## src/rtl/alu_seq_driver.sv

```systemverilog
// alu_seq_driver: sweeps all 256 packed operand words {sel,B,A} into an
// external 3-bit ALU. Each word is held for SETTLE cycles and then the
// result is sampled once. Sampled results are folded into a 16-bit LFSR
// signature.
// Optional build macro ALU_SEQ_FMT_CHECK_EN adds a saturating counter.
// It counts result words whose reserved bits are nonzero. Without the
// macro, fmt_err_cnt is tied to zero.
module alu_seq_driver #(
  parameter int unsigned SETTLE = 2
) (
  input  logic        clk,
  input  logic        rst,
  input  logic        start,
  input  logic        abort,
  output logic [7:0]  op_out,
  output logic        op_valid,
  input  logic [7:0]  res_in,
  output logic        busy,
  output logic        done,
  output logic [15:0] sig_out,
  output logic [7:0]  fmt_err_cnt
);

  typedef enum logic [1:0] {IDLE, DRIVE, SAMPLE, FIN} state_t;

  // Result word layout: reserved bits around Y and Cout.
  typedef struct packed {
    logic [2:0] rsvd_hi;
    logic       cout;
    logic       rsvd_lo;
    logic [2:0] y;
  } res_t;

  localparam logic [3:0] WLAST = 4'(SETTLE - 1);

  state_t      state;
  logic [7:0]  idx;
  logic [3:0]  wcnt;
  logic [15:0] sig;
  res_t        res;
  logic        sweep_go;
  logic        smp_fire;

  assign res      = res_in;
  assign sig_out  = sig;
  // An accepted start is one that arrives in IDLE with abort low.
  assign sweep_go = (state == IDLE) && start && !abort;
  // SAMPLE only commits when abort is low. An abort here drops the sample.
  assign smp_fire = (state == SAMPLE) && !abort;

  function automatic logic [15:0] sig_step(input logic [15:0] s, input res_t r);
    logic fb;
    fb = s[15] ^ s[14] ^ s[12] ^ s[3];
    return {s[14:0], fb} ^ {11'b0, r.cout, 1'b0, r.y};
  endfunction

  // Sequencer FSM with registered operand, handshake and signature outputs.
  always_ff @(posedge clk) begin
    if (rst) begin
      state    <= IDLE;
      idx      <= 8'h00;
      wcnt     <= 4'h0;
      sig      <= 16'h0000;
      op_out   <= 8'h00;
      op_valid <= 1'b0;
      busy     <= 1'b0;
      done     <= 1'b0;
    end else begin
      done <= 1'b0;
      case (state)
        IDLE: begin
          if (sweep_go) begin
            idx      <= 8'h00;
            wcnt     <= 4'h0;
            sig      <= 16'h0000;
            op_out   <= 8'h00;
            op_valid <= 1'b1;
            busy     <= 1'b1;
            state    <= DRIVE;
          end
        end
        DRIVE: begin
          if (abort) begin
            wcnt     <= 4'h0;
            op_out   <= 8'h00;
            op_valid <= 1'b0;
            busy     <= 1'b0;
            state    <= IDLE;
          end else if (wcnt == WLAST) begin
            wcnt  <= 4'h0;
            state <= SAMPLE;
          end else begin
            wcnt <= wcnt + 4'h1;
          end
        end
        SAMPLE: begin
          if (abort) begin
            op_out   <= 8'h00;
            op_valid <= 1'b0;
            busy     <= 1'b0;
            state    <= IDLE;
          end else begin
            sig <= sig_step(sig, res);
            if (idx == 8'hFF) begin
              // Last vector: idx stays at FF, so the sweep never wraps.
              op_out   <= 8'h00;
              op_valid <= 1'b0;
              done     <= 1'b1;
              state    <= FIN;
            end else begin
              idx    <= idx + 8'h01;
              op_out <= idx + 8'h01;
              state  <= DRIVE;
            end
          end
        end
        FIN: begin
          busy  <= 1'b0;
          state <= IDLE;
        end
        default: state <= IDLE;
      endcase
    end
  end

`ifdef ALU_SEQ_FMT_CHECK_EN
  logic [7:0] fmt_cnt;

  // Count malformed result words. The count saturates and is cleared on an accepted start.
  always_ff @(posedge clk) begin
    if (rst)
      fmt_cnt <= 8'h00;
    else if (sweep_go)
      fmt_cnt <= 8'h00;
    else if (smp_fire && (|{res.rsvd_hi, res.rsvd_lo}) && (fmt_cnt != 8'hFF))
      fmt_cnt <= fmt_cnt + 8'h01;
  end

  assign fmt_err_cnt = fmt_cnt;
`else
  // Reserved result bits are deliberately ignored when the check is compiled out.
  logic unused_rsvd;
  assign unused_rsvd = ^{res.rsvd_hi, res.rsvd_lo, smp_fire};
  assign fmt_err_cnt = 8'h00;
`endif

endmodule

```

## config.mk

```make
export PLATFORM = ihp-sg13g2
export DESIGN_NAME = alu_seq_driver
export DESIGN_NICKNAME = d
export VERILOG_FILES = /design/src/rtl/alu_seq_driver.sv
export SDC_FILE = /design/constraint.sdc
export NUM_CORES = 1
export LEC_CHECK = 0
export ABC_AREA = 1
export BUFFER_PORTS_ARGS = -buffer_cell sg13g2_buf_2
export CORE_ASPECT_RATIO = 1.1
export CORE_MARGIN = 20
export CORE_UTILIZATION = 35
export DETAILED_ROUTE_END_ITERATION = 8
export PLACE_DENSITY = 0.66
export SLEW_MARGIN = 25
export SYNTH_ARGS = -nofsm -noshare
export SYNTH_HDL_FRONTEND = slang
export SYNTH_SLANG_ARGS = --single-unit
```

## constraint.sdc

```tcl
create_clock -name clk -period 1.2 [get_ports clk]
set_input_delay 0.24 -clock clk [delete_from_list [all_inputs] [get_ports clk]]
set_output_delay 0.24 -clock clk [all_outputs]
set_load 0.01 [all_outputs]
```

==> results of run 1 <==
Yosys cell counts, drive strengths merged, types with 2 or more instances:
library cell | n | area share [%]
nor3 | 15 | 4.0
nand4 | 6 | 1.8
nand2 | 30 | 6.1
nand3 | 14 | 3.5
inv | 19 | 3.0
xor2 | 3 | 1.2
nor2 | 21 | 4.3
dfrbpq | 41 | 56
xnor2 | 4 | 1.6
nand2b | 6 | 1.5
a21oi | 38 | 9.6
buf | 17 | 4.1
a22oi | 2 | 0.60
o21ai | 5 | 1.3
metrics by stage:
step                      setup TNS, ps  hold WS (ps)  util [%]  power [mW]
after floorplan                       0           270         -        2.15
after global placement            -11.7           283      43.3        2.23
after detailed placement           -326           282      43.3        2.24
after CTS                             0           163      45.3        2.87
after global routing              -24.8           155      45.8        2.96
final                                 0           170      45.8        2.85
final cells by class:
class | count | area [um^2]
clock buffer | 9 | 131
multi-input combinational | 147 | 1320
inverter | 19 | 111
fill | 619 | 5330
sequential | 41 | 2010
timing repair buffer | 61 | 541
tie | 49 | 356
clock inverter | 7 | 38.1
kinds of logic (layout without fill, tap and decap cells):
family	count (synthesis)	count (layout)	share of synthesized area [%]
DFF	41	41	55.8
other	2	49	0.403
xor gates and xnor gates	7	7	2.82
and+or+nand+nor	94	94	22.0
AOI/OAI and AO/OA	46	46	11.8
buffers and inverters	36	96	7.15
how the worst min path moves through the flow:
stage | end | slack (ps) | cells past startpoint
2_1_floorplan | wcnt[3] | 270 | 2
3_3_place_gp | wcnt[3] | 280 | 2
3_5_place_dp | wcnt[3] | 280 | 2
4_1_cts | sig_out[13] | 160 | 2
5_1_grt | sig_out[14] | 160 | 2
6_report | sig_out[13] | 170 | 2
sequential cells by signal, summed over array words and instances, names as in the netlist:
signal / count
sig_out: 16
op_out: 8
busy: 1
wcnt: 4
op_valid: 1
state: 2
idx: 8
done: 1
power breakdown:
group	total (mW)	internal, mW	switching (mW)
sequential	1.95	1.92	0.0285
clock	0.617	0.293	0.324
combinational	0.282	0.110	0.172
what timing repair did:
| action | CTS | global route |
|---|---|---|
| setup endpoints to repair | 14 | 18 |
| gates resized for setup | 2 | 7 |
| setup buffers | 1 | 6 |
| pin swaps | 0 | 3 |
layer usage:
metal   vias to the layer above  GRT usage [%]
Metal2                      703           12.1
Metal3                       32           7.40
Metal5                        -              0
Metal1                      943              -
Metal4                        0              0
==> results.cfg, run 1 <==
[drt]
post_drt_wl_per_cell_um = 19.8
metal3_length_mm = 2.83
drt-vias-per-instance = 5.04
drt-pass1-iter-count = 4
drt_iter0_markers = 112
postRouteAntennaNets = 0
drc = 0
top_layer_used = Metal4
wl_metal2_mm = 3.58
dr_wl_metal4_um = 176
routed_wl_mm = 6.59
vias = 1678

[sta]
slew_viol_final = 0
hold_viol_final = 0
drv_fanout = 0
tightest_slew_ps = 227
finalSetupViolCount = 0
period_share_pct = 93.0
finalCriticalPeriod_ps = 1120
maxSlewHeadroom_pct = 90.9
skew_ps = 3.18
fmax_mhz = 896
worst_slack_ps = 83.9

[yosys]
ys_seq_area_share_pct = 55.8
synth_warnings = 1
yosysUniqueCellTypes = 26
netlist_instances = 226
synthFlopType = dfrbpq_1
synthesis.area_um2 = 3600
ys_ff_latch = 41
syn_area_per_cell_um2 = 15.9

[place]
hpwl_mm = 5.02
dpl_worst_slack_ps = -52.7
numPortBuffers = 34
place.gp.congestion = 0.501
dpl_cell_area_um2 = 4260
placed_cells = 310

[run_status]
status = finished clean

[clock_network]
clock-root-buffer = buf_4
cts.htree.levels = 3
clk_path_buf_depth = 2
clk_latency_ps = 230
cts_tree = built
cts_inserted_buffers = 9
cts.sinks = 41
clkSlewWorstSetupHoldPaths_ps = 40
cts_hold_buffers = 0

[floorplanning]
row_count = 27
initial_utilization_pct = 36.6
io_pins = 47
die_h_um = 146
die-width_um = 137
die_area_um2 = 20000
nWellTaps = 0
fp.coreArea_um2 = 9850

[grt]
grt_max_degree = 9
grt_first_pass_wirelength_mm = 10.4
antenna_found_initial = 0
first_global_vias = 1710
grt_overflow = 0
grt.total_usage_pct = 4.77

[critical_path]
cp.depth = 10
critPathBufInv = 4
cp.required_ps = 1310
cp.arrival_ps = 1220
cp-end-kind = flop
critPathTopFamily = buffers and inverters
crit_start = state[1]
crit_chain = inv_1 -> nor2_2 -> inv_1 -> nor2_1 -> buf_1 -> nand2_2 -> buf_1 -> nand2_1 -> nand2_1 -> a21oi_1
r2r_slack_ps = 80
critPathMaxStageDelay_ps = 220
critPathKind = flop to flop
cp_slowest_cell = dfrbpq_1
cp_max_fo = 6
cp-start-kind = flop
rr_worst_depth = 10
cp-endpoint = op_valid
reg2reg_from = state[1]
rr_endpoint = op_valid

[layout]
layout_common_cells = tiehi (41), buf_2 (41), a21oi_1 (38), dfrbpq_1 (38), nand2_1 (29)
antenna-diode-count = 0
design_area_um2 = 4510
layout-drive-gt1-share_pct = 18.3
final_cells = 333
nets = 340
area_delta_synth_final_pct = 25.3

[worst_hold_path]
hold_path_class = primary input to flop
min-delay-start = rst

[run]
cap_violations = 0

[power]
p_leak_nw = 345
powerDensity_nw_per_um2 = 630
peakVddDrop_mv = 4.63
Power figures use the tool's default switching activity.
==> inputs of run 2 (changes only) <==
- ABC_AREA: 1 -> default
- PLACE_DENSITY: 0.66 -> 0.65
==> run 2 against run 1 <==
Clock power about the same. Final cell count increased by 6.6%. Worst hold slack improved by 23 ps. Core utilization decreased by 2.7 points. Register-to-register slack improved by 70 ps.
==> results.cfg, run 2 <==
[sta]
worst_slack_ps = 152
drv_fanout = 0
fmax_mhz = 954
finalSetupViolCount = 0
finalCriticalPeriod_ps = 1050
grt_setup_unrepaired = false
fin_setup_tns_ps = 0
hold_viol_final = 0
skew_ps = 2.95
period_share_pct = 87.4
maxSlewHeadroom_pct = 91.4
tightest_slew_ps = 216
slew_viol_final = 0

[yosys]
yosysUniqueCellTypes = 34
syn_area_per_cell_um2 = 16.0
synth_area_leader_cell = dfrbpq_1
post-synth-top-area-fraction_pct = 49.7
yosysMostFrequentCell = dfrbpq_1
netlist_instances = 253
synthFlopType = dfrbpq_1
ys_ff_latch = 41
synthesis.area_um2 = 4040
ys_seq_area_share_pct = 49.7
synth_area_leaders = dfrbpq_1 (50%), a21oi_1 (6.7%), nand3_1 (5.2%)
synth_warnings = 1
ys_top_cells_by_count = dfrbpq_1 (41), a21oi_1 (30), nand3_1 (23)

[place]
placed_cells = 339
numPortBuffers = 34
dpl_worst_slack_ps = 57.5
hpwl_mm = 6.04
place.gp.congestion = 0.501

[power]
power.total_mw = 2.59
peakVddDrop_mv = 3.83
powerDensity_nw_per_um2 = 537
p_leak_nw = 408

[drt]
postRouteAntennaNets = 0
routed_wl_mm = 7.68
drc = 0
drt-vias-per-instance = 5.51
vias = 1956
drt_iter0_markers = 108
drt-pass1-iter-count = 4
post_drt_wl_per_cell_um = 21.6

[layout]
ff_latch_area_um2 = 2010
layout_common_cells = dfrbpq_1 (41), tiehi (41), buf_2 (37)
antenna-diode-count = 0
final_cells = 355
nFillCells = 716
final_util_pct = 43.1
area_delta_synth_final_pct = 19.7
multi_input_area_um2 = 1730
nets = 362
layout-drive-gt1-share_pct = 13.8
largest_register_ffs = 16

[worst_hold_path]
hold_path_class = primary input to flop

[critical_path]
critPathMaxStageDelay_ps = 250
cp.required_ps = 1300
cp-start-kind = flop
cp.arrival_ps = 1150
cp_slowest_cell = dfrbpq_1
r2r_slack_ps = 150
critPathKind = flop to flop
cp_max_fo = 7
cp-end-kind = flop
crit_chain = nand3_1 -> buf_1 -> nor2_1 -> xnor2_1 -> o21ai_1

[grt]
grt_max_degree = 9
grt_overflow = 0
grt.total_usage_pct = 5.09
grt_first_pass_wirelength_mm = 12.3
first_global_vias = 1973
antenna_found_initial = 0

[floorplanning]
fp.coreArea_um2 = 11200
io_pins = 47
die_h_um = 153
nWellTaps = 0
die_area_um2 = 21700
initial_utilization_pct = 36.0
die-width_um = 142
row_count = 29

[clock_network]
clkSlewWorstSetupHoldPaths_ps = 40
clock-root-buffer = buf_4
cts.htree.levels = 3
cts.sinks = 41
cts_inserted_buffers = 9
clk_path_buf_depth = 2
clk_latency_ps = 240
post-cts-setup-buffer-count = 0
cts_tree = built
post_cts_resized = 0
cts_hold_buffers = 0

[run_status]
status = finished clean

[run]
cap_violations = 0
## run 2: changes by cell type after synthesis, sizes merged, moves of 4 or more
cell / change
a21oi: -8
a22oi: +6
buf: +8
inv: -11
nand2: -8
nand3: +9
nor2: -7
nor3: -4
o21ai: +13
## run 2: where the power goes
group          internal, mW  switching [mW]  total [mW]
clock                 0.293           0.321       0.614
combinational        0.0348          0.0865       0.121
sequential             1.85         0.00514        1.86
total                  2.18           0.412        2.59
## run 2: cells by family after synthesis
group	share of synthesized area [%]
multiplexers	0.449
other	0.359
buffers and inverters	7.19
AO/OA/AOI/OAI	14.3
flip-flops	49.7
XOR/XNOR	3.59
AND/OR/NAND/NOR	24.4
## run 2: critical path: cells and delay by family (launching register included)
kind | cells | cell delay (ps)
simple gates | 2 | 340
flops | 1 | 250
buf+inv | 1 | 130
xor+xnor | 1 | 100
compound gates | 1 | 90
## run 2: final cells by class
class | instances | share of cell area (%)
Inverter | 8 | 0.901
Tie cell | 49 | 7.36
Timing Repair Buffer | 64 | 11.0
Multi-Input combinational cell | 177 | 35.7
Clock inverter | 7 | 0.788
Clock buffer | 9 | 2.70
Sequential cell | 41 | 41.6
## run 2: path summary, 6_finish.rpt
kind,cells past startpoint,from,end
worst min register to register,2,op_out[4],op_out[4]
worst max-delay path,5,idx[0],op_out[6]
worst min-delay path,2,rst,op_out[0]
worst max register to register,5,idx[0],op_out[6]
## run 2: routing by layer
metal	vias to the layer above	GRT usage [%]	routed length, um
Metal1	1064	-	-
Metal2	866	13.4	4310
Metal3	26	7.54	3290
Metal4	0	0	85
Metal5	-	0	0
## run 2: through the flow
step | hold WS, ps | area, um^2
global route | 183 | 4830
floorplan | 287 | 4380
global placement | 281 | 4660
detailed placement | 292 | 4660
CTS | 191 | 4830
finish | 193 | 4830
==> inputs of run 3 (changes only) <==
- REMOVE_ABC_BUFFERS: default -> 1
==> run 3 against run 2 <==
Wire length grew 0.59%. Die area stayed put. Via count up 0.46%. Non-clock buffer count grew 2. Clock power is 1% higher. Sequential share of layout area fell by 0.39 points. Final cell count increased by 0.56%. Clock skew up 2.2 ps. Critical path depth unchanged. Largest cell class unchanged.
==> results.cfg, run 3 (synthesis gave the netlist of run 2 again) <==
[critical_path]
cp-start-kind = flop
reg2reg_from = idx[0]
cp.arrival_ps = 1190
r2r_slack_ps = 110
cp.required_ps = 1310
rr_worst_depth = 5
cp_max_fo = 6
rr_endpoint = idx[2]
cp-end-kind = flop
critPathKind = flop to flop

[power]
p_leak_nw = 406
combPwrFrac_pct = 4.8
power.total_mw = 2.61
p_int_mw = 2.18
seqPwrFrac_pct = 71.3
p_sw_mw = 0.422
pwr-share-clk_pct = 23.9
netSwitchingFraction_pct = 16.2
peakVddDrop_mv = 4.04
powerDensity_nw_per_um2 = 534

[layout]
ff_latch_area_um2 = 2010
layout-drive-gt1-share_pct = 14.3
final_util_pct = 43.5
final_cells = 357
antenna-diode-count = 0
multi_input_area_um2 = 1730
largest_register_ffs = 16
layout_common_cells = dfrbpq_1 (41), tiehi (41), buf_2 (35)
nets = 364
area_delta_synth_final_pct = 20.8
nFillCells = 724

[worst_hold_path]
min_path_cells = 2
worst_hold_path.endpoint = idx[2]
min-delay-start = rst
hold_path_class = primary input to flop

[clock_network]
cts_inserted_buffers = 9
post-cts-setup-buffer-count = 0
cts_tree = built
clk_latency_ps = 230
cts.htree.levels = 3
clk_path_buf_depth = 2
clkSlewWorstSetupHoldPaths_ps = 50
clock-root-buffer = buf_4
cts.sinks = 41

[grt]
grt_first_pass_wirelength_mm = 12.4
grt_overflow = 0
grt.total_usage_pct = 5.08
metal4_usage_pct = 0.168
use_metal3_pct = 8.12
antenna_found_initial = 0
gr-max-usage-layer = Metal2
grt_max_degree = 9
grt_util_metal2_pct = 12.5
first_global_vias = 2056

[drt]
drt_iter0_markers = 100
vias = 1965
drc = 0
routed_wl_mm = 7.73
postRouteAntennaNets = 0
drt-vias-per-instance = 5.50
post_drt_wl_per_cell_um = 21.6
drt-pass1-iter-count = 4

[floorplanning]
io_pins = 47
row_count = 29
die-width_um = 142
nWellTaps = 0
die_area_um2 = 21700
die_h_um = 153
fp.coreArea_um2 = 11200
initial_utilization_pct = 36.0

[sta]
slew_viol_final = 0
grt_setup_unrepaired = false
period_share_pct = 90.5
skew_ps = 5.15
fin_setup_tns_ps = 0
hold_viol_final = 0
maxSlewHeadroom_pct = 91.0
finalSetupViolCount = 0
drv_fanout = 0
tightest_slew_ps = 225
finalCriticalPeriod_ps = 1090
fmax_mhz = 921

[place]
placed_cells = 341
numPortBuffers = 34
hpwl_mm = 6.06
place.gp.congestion = 0.515

[run]
cap_violations = 0

[run_status]
status = finished clean
## run 3: worst max-delay path by stage
stage / start / slack (ps) / end / cells past startpoint
final: idx[0] / 110 / idx[2] / 5
after global routing: idx[0] / 20 / idx[2] / 5
after CTS: state[1] / 90 / sig_out[8] / 5
after detailed placement: abort / 80 / sig_out[8] / 6
after global placement: abort / 100 / sig_out[8] / 6
after floorplan: state[0] / 120 / state[1] / 4
## run 3: metal layers
| layer | wire, um | up-vias |
|---|---|---|
| Metal5 | 0 | - |
| Metal1 | - | 1064 |
| Metal2 | 4100 | 885 |
| Metal3 | 3510 | 16 |
| Metal4 | 123 | 0 |
## run 3: repair_timing
item / CTS / global route
setup endpoints to repair: 0 / 1
gates resized for setup: 0 / 1
endpoints found under the hold margin: 0 / 0
hold buffers: 0 / 0
## run 3: area by class of cell
type                    instances  area share (%)
inverters                       8           0.893
clock inverters                 7           0.781
repair buffers                 66            11.8
multi-input cells             177            35.4
tie cells                      49            7.29
flip-flops and latches         41            41.2
clock buffers                   9            2.68
## run 3: power by group through the flow
stage / logic, mW / registers (mW) / clock network [mW]
after global placement: 0.123 / 1.88 / 0
after floorplan: 0.0611 / 1.88 / 0
after CTS: 0.124 / 1.86 / 0.648
after global routing: 0.144 / 1.86 / 0.703
after detailed placement: 0.123 / 1.88 / 0
final: 0.126 / 1.86 / 0.622
## run 3: metrics by stage
step | hold WS, ps | cell area, um^2 | setup WS, ps
after floorplan | 283 | 4130 | 115
after global placement | 282 | 4710 | 105
after detailed placement | 286 | 4710 | 78.7
after CTS | 194 | 4880 | 90.9
after global routing | 188 | 4880 | 16.5
final | 197 | 4880 | 114
## run 3: critical path, cell delays in order, from the launching register on
cell and delay (ps):
dfrbpq_1 250, buf_1 130, nand2_1 140, nor3_1 240
a22oi_1 120, a21oi_1 90
